==> config.mk <==
export PLATFORM = asap7
export DESIGN_NAME = draw_arbiter
export DESIGN_NICKNAME = d
export VERILOG_FILES = /design/src/rtl/draw_pkg.sv /design/src/rtl/box_pixel_counter.sv /design/src/rtl/draw_arbiter.sv
export SDC_FILE = /design/constraint.sdc
export NUM_CORES = 1
export LEC_CHECK = 0
export ABC_CLOCK_PERIOD_IN_PS = 480
export BUFFER_PORTS_ARGS = -buffer_cell BUFx2_ASAP7_75t_R
export CAP_MARGIN = 0
export CORE_MARGIN = 1
export CORE_UTILIZATION = 56
export CORNER = TC
export DETAILED_ROUTE_END_ITERATION = 12
export GPL_ROUTABILITY_DRIVEN = 0
export PLACE_DENSITY = 0.83
export REMOVE_ABC_BUFFERS = 1
export SLEW_MARGIN = 25
export SYNTH_ARGS = -nofsm -noshare
export SYNTH_HDL_FRONTEND = slang
export SYNTH_SLANG_ARGS = --single-unit
==> constraint.sdc <==
# times in ps, capacitances in fF
create_clock -name clk -period 480 [get_ports clk]
set_input_delay 120 -clock clk [delete_from_list [all_inputs] [get_ports clk]]
set_output_delay 120 -clock clk [all_outputs]
set_load 5 [all_outputs]
==> src/rtl/draw_pkg.sv <==
// Shared constants for the box-drawing arbiter: requester indices, bus widths, FSM encoding.
package draw_pkg;
    localparam int NUM_REQ = 3;
    localparam logic [1:0] REQ_RESET = 2'd0;
    localparam logic [1:0] REQ_P1    = 2'd1;
    localparam logic [1:0] REQ_P2    = 2'd2;
    localparam int X_W = 8;
    localparam int Y_W = 7;
    localparam int C_W = 3;

    typedef enum logic [1:0] {
        IDLE = 2'd0,
        DRAW = 2'd1,
        DONE = 2'd2
    } state_t;
endpackage

==> src/rtl/box_pixel_counter.sv <==
// Raster dx/dy counter for a BOX_SIZE square; dx_nxt/dy_nxt give the following pixel, last flags the final one.
// Clear has priority over enable; no backpressure, advances one pixel per enabled clock.
module box_pixel_counter #(
    parameter int BOX_SIZE = 3
) (
    input  logic       clk,
    input  logic       resetn,
    input  logic       clr,
    input  logic       en,
    output logic [3:0] dx_nxt,
    output logic [3:0] dy_nxt,
    output logic       last
);
    localparam logic [3:0] MAX = 4'(BOX_SIZE - 1);

    logic [3:0] dx;
    logic [3:0] dy;

    always_comb begin
        dx_nxt = dx + 4'd1;
        dy_nxt = dy;
        if (dx == MAX) begin
            dx_nxt = 4'd0;
            dy_nxt = dy + 4'd1;
        end
        last = (dx == MAX) && (dy == MAX);
    end

    always_ff @(posedge clk or negedge resetn) begin
        if (!resetn) begin
            dx <= 4'd0;
            dy <= 4'd0;
        end else if (clr) begin
            dx <= 4'd0;
            dy <= 4'd0;
        end else if (en) begin
            dx <= dx_nxt;
            dy <= dy_nxt;
        end
    end
endmodule

==> src/rtl/draw_arbiter.sv <==
// Grants the VGA write port to one of three box requesters and rasters BOX_SIZE^2 pixels, one per clock.
// Box takes BOX_SIZE^2+2 cycles (pixels, ack, return to idle); requests are only sampled in IDLE.
module draw_arbiter import draw_pkg::*; #(
    parameter int BOX_SIZE = 3,
    parameter int X_W      = draw_pkg::X_W,
    parameter int Y_W      = draw_pkg::Y_W,
    parameter int C_W      = draw_pkg::C_W
) (
    input  logic                   clk,
    input  logic                   resetn,
    input  logic [NUM_REQ-1:0]     req,
    input  logic [NUM_REQ*X_W-1:0] req_x,
    input  logic [NUM_REQ*Y_W-1:0] req_y,
    input  logic [NUM_REQ*C_W-1:0] req_colour,
    output logic [NUM_REQ-1:0]     ack,
    output logic                   busy,
    output logic [X_W-1:0]         vga_x,
    output logic [Y_W-1:0]         vga_y,
    output logic [C_W-1:0]         vga_colour,
    output logic                   vga_plot
);
    state_t         state_q;
    state_t         state_d;
    logic [1:0]     ptr;
    logic [1:0]     grant;
    logic [1:0]     win;
    logic [X_W-1:0] lx;
    logic [Y_W-1:0] ly;
    logic [X_W-1:0] wx;
    logic [Y_W-1:0] wy;
    logic [C_W-1:0] wc;
    logic [3:0]     dx_nxt;
    logic [3:0]     dy_nxt;
    logic           last;

    box_pixel_counter #(.BOX_SIZE(BOX_SIZE)) u_cnt (
        .clk    (clk),
        .resetn (resetn),
        .clr    (state_q == IDLE),
        .en     (state_q == DRAW),
        .dx_nxt (dx_nxt),
        .dy_nxt (dy_nxt),
        .last   (last)
    );

    // Reset sweep always wins; players alternate only when both are asking.
    always_comb begin
        win = REQ_P2;
        if (req[REQ_RESET])
            win = REQ_RESET;
        else if (req[REQ_P1] && req[REQ_P2])
            win = ptr;
        else if (req[REQ_P1])
            win = REQ_P1;

        wx = req_x[REQ_P2*X_W +: X_W];
        wy = req_y[REQ_P2*Y_W +: Y_W];
        wc = req_colour[REQ_P2*C_W +: C_W];
        case (win)
            REQ_RESET: begin
                wx = req_x[REQ_RESET*X_W +: X_W];
                wy = req_y[REQ_RESET*Y_W +: Y_W];
                wc = req_colour[REQ_RESET*C_W +: C_W];
            end
            REQ_P1: begin
                wx = req_x[REQ_P1*X_W +: X_W];
                wy = req_y[REQ_P1*Y_W +: Y_W];
                wc = req_colour[REQ_P1*C_W +: C_W];
            end
            default: ;
        endcase
    end

    always_comb begin
        state_d = state_q;
        case (state_q)
            IDLE:    if (|req) state_d = DRAW;
            DRAW:    if (last) state_d = DONE;
            DONE:    state_d = IDLE;
            default: state_d = IDLE;
        endcase
    end

    always_ff @(posedge clk or negedge resetn) begin
        if (!resetn) begin
            state_q    <= IDLE;
            ptr        <= REQ_P1;
            grant      <= REQ_RESET;
            lx         <= '0;
            ly         <= '0;
            ack        <= '0;
            busy       <= 1'b0;
            vga_x      <= '0;
            vga_y      <= '0;
            vga_colour <= '0;
            vga_plot   <= 1'b0;
        end else begin
            state_q <= state_d;
            case (state_q)
                IDLE: if (|req) begin
                    grant      <= win;
                    lx         <= wx;
                    ly         <= wy;
                    vga_x      <= wx;
                    vga_y      <= wy;
                    vga_colour <= wc;
                    vga_plot   <= 1'b1;
                    busy       <= 1'b1;
                    if (win != REQ_RESET)
                        ptr <= (win == REQ_P1) ? REQ_P2 : REQ_P1;
                end
                DRAW: begin
                    if (last) begin
                        vga_plot   <= 1'b0;
                        ack[grant] <= 1'b1;
                    end else begin
                        vga_x <= lx + X_W'(dx_nxt);
                        vga_y <= ly + Y_W'(dy_nxt);
                    end
                end
                DONE: begin
                    ack  <= '0;
                    busy <= 1'b0;
                end
                default: ;
            endcase
        end
    end
endmodule
==> results.py, run 1 <==
metrics = {
    "run": {
        "maxCapViolCount": 0,
    },
    "logic_synthesis": {
        "ys_top_cells_by_area": "DFFASRHQNx1, AO222x2, OA21x2",
        "synth_xor_xnor_area_share_pct": 5.33,
        "synth_flop_cell": "DFFASRHQNx1",
        "yosys_register_bits": 52,
        "synth-simple-area-share_pct": 16.5,
        "synth_comb_area_leader": "compound AO/OA/AOI/OAI gates",
        "synth.top_cell.area_share_pct": 40.7,
        "yosysWarnings": 1,
        "netlist_area_um2": 48.4,
        "synthCells": 325,
        "synthTopCellsByCount": "DFFASRHQNx1, INVx1, NAND2x1, OA21x2, AO222x2",
        "postSynthAreaPerCell_um2": 0.149,
        "yosysTopAreaCell": "DFFASRHQNx1",
        "yosysMostFrequentCell": "DFFASRHQNx1",
        "synth_fa_ha_area_share_pct": 1.81,
        "synthArstFlopShare_pct": 100,
        "yosysUniqueCellTypes": 46,
        "synth-compound-area-share_pct": 28.5,
        "yosysSeqAreaShare_pct": 40.7,
    },
    "layout": {
        "final_util_pct": 68.9,
        "n_fill_cell": 440,
        "design_area_um2": 58.4,
        "multi_input_area_um2": 25.2,
        "syn2layout_area_growth_pct": 20.6,
        "final-seq-area_um2": 19.7,
        "antennaDiodeCount": 0,
        "drive_gt1_share_pct": 43.6,
        "num-nets-final": 515,
    },
    "cts": {
        "clock_latency_ps": 60,
        "postCtsSetupRepairBufs": 0,
        "cts_resized": 0,
        "cts_hold_buf": 0,
        "tritoncts": "built",
        "cts_buffers": 5,
        "cts.clk_slew.worst_paths_ps": 49,
        "h-tree-depth": 2,
        "cts_buffer_depth": 2,
        "root_buffer": "BUFx2",
        "cts_sinks": 52,
    },
    "global_route": {
        "grt_usage_pct": 9.75,
        "grt_max_degree": 40,
        "grt_pass1_wl_mm": 1.59,
        "grt.overflow.total": 0,
        "first_global_vias": 3545,
    },
    "setup_path": {
        "start_kind": "register",
        "end_kind": "register",
        "critical_path_class": "register to register",
        "rrSetupSlack_ps": 24,
        "cp_data_arrival_time_ps": 495,
        "rr_endpoint": "vga_y[6]$_DFFE_PN0P_",
        "required_ps": 519,
        "reg2regPathDepth": 11,
        "reg2reg_from": "u_cnt.dx[3]$_DFFE_PN0P_",
        "path_max_fanout": 6,
    },
    "detailed_routing": {
        "drt-vias-per-instance": 6.98,
        "vias": 3645,
        "wirelength_um": 988,
        "dr.pass1.iters": 4,
        "drt-initial-drc-count": 81,
        "m3_length_um": 480,
        "wl_per_cell_um": 1.89,
        "m2_length_um": 339,
        "route.detailed.drc": 0,
        "antenna_left": 0,
        "wl_m4_um": 123,
    },
    "floorplanning": {
        "die_area_um2": 128,
        "ios": 82,
        "fp.dieW_um": 11.3,
        "num_rows": 34,
        "initial_core_util_pct": 57.2,
        "core_um2": 84.8,
        "die_h_um": 11.3,
    },
    "worst_hold_path": {
        "min_path_type": "register to register",
        "hold_depth": 1,
        "min_from": "vga_x[6]$_DFFE_PN0P_",
        "min_to": "vga_x[6]$_DFFE_PN0P_",
    },
    "sta": {
        "maxSlewHeadroom_pct": 43.6,
        "drv_slew": 0,
        "max_freq_ghz": 2.19,
        "rsz0062_at_grt": "no",
        "worst_slew_pin_slew_ps": 180,
        "hold_viol": 0,
        "fin_crit_sh_pct": 94.9,
        "clock_skew_ps": 6.71,
        "layout_min_cycle_time_ps": 456,
        "timing.setup.tns_ps": 0,
        "setup_viol": 0,
    },
    "power": {
        "powerDensity_nw_per_um2": 15600,
        "vdd_drop_max_uv": 4710,
        "p_leak_nw": 38.3,
    },
    "placed_design": {
        "dpl-instance-area_um2": 57.7,
        "port_buffers": 81,
        "detailed_place_hpwl_um": 741,
    },
    "run_status": {
        "outcome": "completed",
    },
}
## through the flow
stage	total power, mW	setup WS [ps]	cells	hold slack, ps
after floorplan	0.756	51.8	357	55.1
final	0.910	24.4	522	54.4
after detailed placement	0.852	33.7	514	57.4
after global routing	0.942	14.7	522	56.4
after CTS	0.911	27.8	522	55.3
after global placement	0.842	43.2	514	57.2
## cell type report
type | instances | share of cell area (%)
Multi-Input combinational cell | 210 | 43.2
Sequential cell | 52 | 33.7
Timing Repair Buffer | 89 | 11.3
Tie cell | 52 | 3.89
Tap cell | 68 | 3.39
Inverter | 43 | 3.27
Clock buffer | 6 | 0.923
Clock inverter | 2 | 0.299
## where the power goes
group / total, mW / switching (mW) / internal (mW)
Sequential: 0.279 / 0.0615 / 0.218
Combinational: 0.569 / 0.278 / 0.291
Clock: 0.0612 / 0.0415 / 0.0198
Total: 0.910 / 0.381 / 0.528
## registers in the layout, summed over array words and instances (netlist names), 2 cells and up
signal / flops
state_q: 2
ptr: 2
vga_colour: 3
u_cnt.dx: 4
grant: 2
lx: 8
vga_y: 7
ly: 7
vga_x: 8
ack: 3
u_cnt.dy: 4
## worst max path at each step
stage / start / to / slack [ps] / cells past startpoint
final: u_cnt.dx[3]$_DFFE_PN0P_ / vga_y[6]$_DFFE_PN0P_ / 24 / 11
after floorplan: u_cnt.dx[0]$_DFFE_PN0P_ / vga_y[6]$_DFFE_PN0P_ / 52 / 11
after CTS: u_cnt.dx[3]$_DFFE_PN0P_ / vga_y[6]$_DFFE_PN0P_ / 28 / 11
after detailed placement: u_cnt.dx[3]$_DFFE_PN0P_ / vga_y[6]$_DFFE_PN0P_ / 34 / 11
after global placement: u_cnt.dx[3]$_DFFE_PN0P_ / vga_y[6]$_DFFE_PN0P_ / 43 / 11
after global routing: u_cnt.dx[3]$_DFFE_PN0P_ / vga_y[6]$_DFFE_PN0P_ / 15 / 11
## layer usage
metal	global-route usage (%)	up-vias	share of wire (%)
M1	-	1350	-
M3	19.5	279	49
M7	0	-	0
M2	22.1	1967	34
M4	2.65	49	12
M5	3.62	0	4.5
M6	0	0	0
## critical path: stages, from the launching register on
cell	delay (ps)
DFFASRHQNx1	92
NAND2x2	31
OR3x1	29
XNOR2x2	41
NOR2x1	14
FAx1	40
OA21x2	38
AO22x1	25
AO32x1	38
OR4x1	46
XNOR2x1	24
AOI221x1	15
## cell families after synthesis
logic type	after synthesis
xor gates and xnor gates	16
other	1
and+or+nand+nor	82
DFF	52
AOI/OAI and AO/OA	107
adders and majority gates	5
buffers and inverters	62
## layout by cell type (no fill, tap or decap), types with 7 or more instances in the layout
| cell type | n |
|---|---|
| AND2x2 | 8 |
| OAI21x1 | 7 |
| DFFASRHQNx1 | 52 |
| NAND2x1 | 27 |
| XNOR2x2 | 13 |
| BUFx2 | 86 |
| NOR2x1 | 7 |
| OR3x1 | 10 |
| AND3x1 | 11 |
| AO21x1 | 12 |
| BUFx3 | 8 |
| AO222x2 | 17 |
| TIEHIx1 | 52 |
| INVx1 | 41 |
| OA21x2 | 26 |
| OA211x2 | 8 |
| AOI21x1 | 10 |
No activity file was read; power rests on OpenSTA's default activity.
==> run 2, diff against run 1 <==
--- a/config.mk
+++ b/config.mk
@@ -11,6 +11,7 @@
 export CORE_MARGIN = 1
 export CORE_UTILIZATION = 56
 export CORNER = TC
+export CTS_BUF_LIST = BUFx8_ASAP7_75t_R BUFx16f_ASAP7_75t_R
 export DETAILED_ROUTE_END_ITERATION = 12
 export GPL_ROUTABILITY_DRIVEN = 0
 export PLACE_DENSITY = 0.83
==> results.py, run 2 (synthesized netlist as in run 1, its figures left out) <==
metrics = {
    "run": {
        "maxCapViolCount": 0,
    },
    "floorplanning": {
        "die_h_um": 11.3,
        "fp.dieW_um": 11.3,
        "num_rows": 34,
        "initial_core_util_pct": 57.2,
        "ios": 82,
        "die_area_um2": 128,
        "core_um2": 84.8,
    },
    "cts": {
        "cts_buffer_depth": 2,
        "cts_buffers": 5,
        "tritoncts": "built",
        "h-tree-depth": 2,
        "cts.clk_slew.worst_paths_ps": 19,
        "clock_latency_ps": 50,
        "cts_resized": 0,
        "root_buffer": "BUFx8",
        "cts_sinks": 52,
        "cts_hold_buf": 0,
        "postCtsSetupRepairBufs": 0,
    },
    "layout": {
        "syn2layout_area_growth_pct": 21.7,
        "reg_top3": "lx x8, vga_x x8",
        "design_area_um2": 58.9,
        "drive_gt1_share_pct": 43.6,
        "final_util_pct": 69.5,
        "layout.cells.non_filler": 522,
        "num-nets-final": 515,
        "antennaDiodeCount": 0,
        "most-common-layout-cells": "BUFx2, DFFASRHQNx1, TIEHIx1",
        "final_common_cell": "BUFx2",
    },
    "power": {
        "powerDensity_nw_per_um2": 15900,
        "p_leak_nw": 39.1,
        "p_total_uw": 938,
        "vdd_drop_max_uv": 4560,
    },
    "sta": {
        "maxSlewHeadroom_pct": 44.1,
        "fin_crit_sh_pct": 92.9,
        "setup_viol": 0,
        "max_freq_ghz": 2.24,
        "layout_min_cycle_time_ps": 446,
        "rsz0062_at_grt": "no",
        "worst_slew_pin_slew_ps": 179,
        "timing.setup.tns_ps": 0,
        "clock_skew_ps": 3.09,
        "hold_viol": 0,
        "drv_slew": 0,
    },
    "worst_hold_path": {
        "min_path_type": "register to register",
        "hold_depth": 1,
    },
    "detailed_routing": {
        "wl_per_cell_um": 1.91,
        "antenna_left": 0,
        "m2_length_um": 343,
        "dr.pass1.iters": 4,
        "drt-vias-per-instance": 6.97,
        "highest_layer": "M5",
        "wl_m4_um": 122,
        "vias": 3640,
        "drt-initial-drc-count": 70,
        "wirelength_um": 996,
        "m3_length_um": 485,
        "route.detailed.drc": 0,
    },
    "placed_design": {
        "dpl-instance-area_um2": 57.7,
        "dp_cells": 514,
        "port_buffers": 81,
        "detailed_place_hpwl_um": 741,
    },
    "setup_path": {
        "required_ps": 511,
        "end_kind": "register",
        "crit_path_max_incr_delay_ps": 84,
        "start_kind": "register",
        "critical_path_class": "register to register",
        "reg2regPathDepth": 11,
        "path_max_fanout": 6,
        "cp_data_arrival_time_ps": 477,
        "crit_chain": "NAND2x2 -> OR3x1 -> XNOR2x2 -> NOR2x1 -> FAx1 -> OA21x2 -> AO22x1 -> AO32x1 -> OR4x1 -> XNOR2x1 -> AOI221x1",
        "critPathSlowestCell": "DFFASRHQNx1",
    },
    "run_status": {
        "outcome": "completed",
    },
    "global_route": {
        "grt_max_degree": 40,
        "grt.overflow.total": 0,
        "first_global_vias": 3582,
        "grt_pass1_wl_mm": 1.61,
        "grt_usage_pct": 9.87,
    },
}
run 2: final timing paths:
path,from,to,slack [ps]
max,u_cnt.dx[3]$_DFFE_PN0P_,vga_y[6]$_DFFE_PN0P_,34
min,busy$_DFFE_PN0P_,busy$_DFFE_PN0P_,56
max reg2reg,u_cnt.dx[3]$_DFFE_PN0P_,vga_y[6]$_DFFE_PN0P_,34
min reg2reg,busy$_DFFE_PN0P_,busy$_DFFE_PN0P_,56
max in group asynchronous,resetn,lx[4]$_DFFE_PN0P_,286
min in group asynchronous,resetn,vga_x[5]$_DFFE_PN0P_,97
run 2: layer usage:
| metal | global-route usage, % | vias up |
|---|---|---|
| M7 | 0 | - |
| M6 | 0 | 0 |
| M5 | 3.79 | 0 |
| M4 | 2.78 | 46 |
| M3 | 19.9 | 259 |
| M2 | 22.1 | 1985 |
| M1 | - | 1350 |
run 2: critical path, delay by kind of cell, from the launching register on:
kind                     cells  cell delay (ps)
adder cells (fa/ha/maj)      1               40
AND/OR/NAND/NOR              4              120
XOR/XNOR                     2               65
flip-flops                   1               84
AO/OA/AOI/OAI                4              116
run 2: cell type report:
class                   instances  area [µm²]
clock inverters                 2       0.175
clock buffers                   6        1.05
repair buffers                 89        6.60
tie cells                      52        2.27
fillers                       434        25.8
flip-flops and latches         52        19.7
inverters                      43        1.91
multi-input cells             210        25.2
well taps                      68        1.98
run 2: metrics by stage:
| stage | setup WS (ps) | hold slack, ps |
|---|---|---|
| 2_1_floorplan | 51.8 | 55.1 |
| 3_3_place_gp | 43.2 | 57.2 |
| 3_5_place_dp | 33.7 | 57.4 |
| 4_1_cts | 36.8 | 56.8 |
| 5_1_grt | 23.7 | 58.5 |
| 6_report | 34.0 | 56.3 |
run 2: power breakdown:
part	leakage, nW	internal [mW]	switching, mW
clock network	1.64	0.0446	0.0428
registers	9.28	0.219	0.0616
logic	28.2	0.291	0.278
total	39.1	0.555	0.383
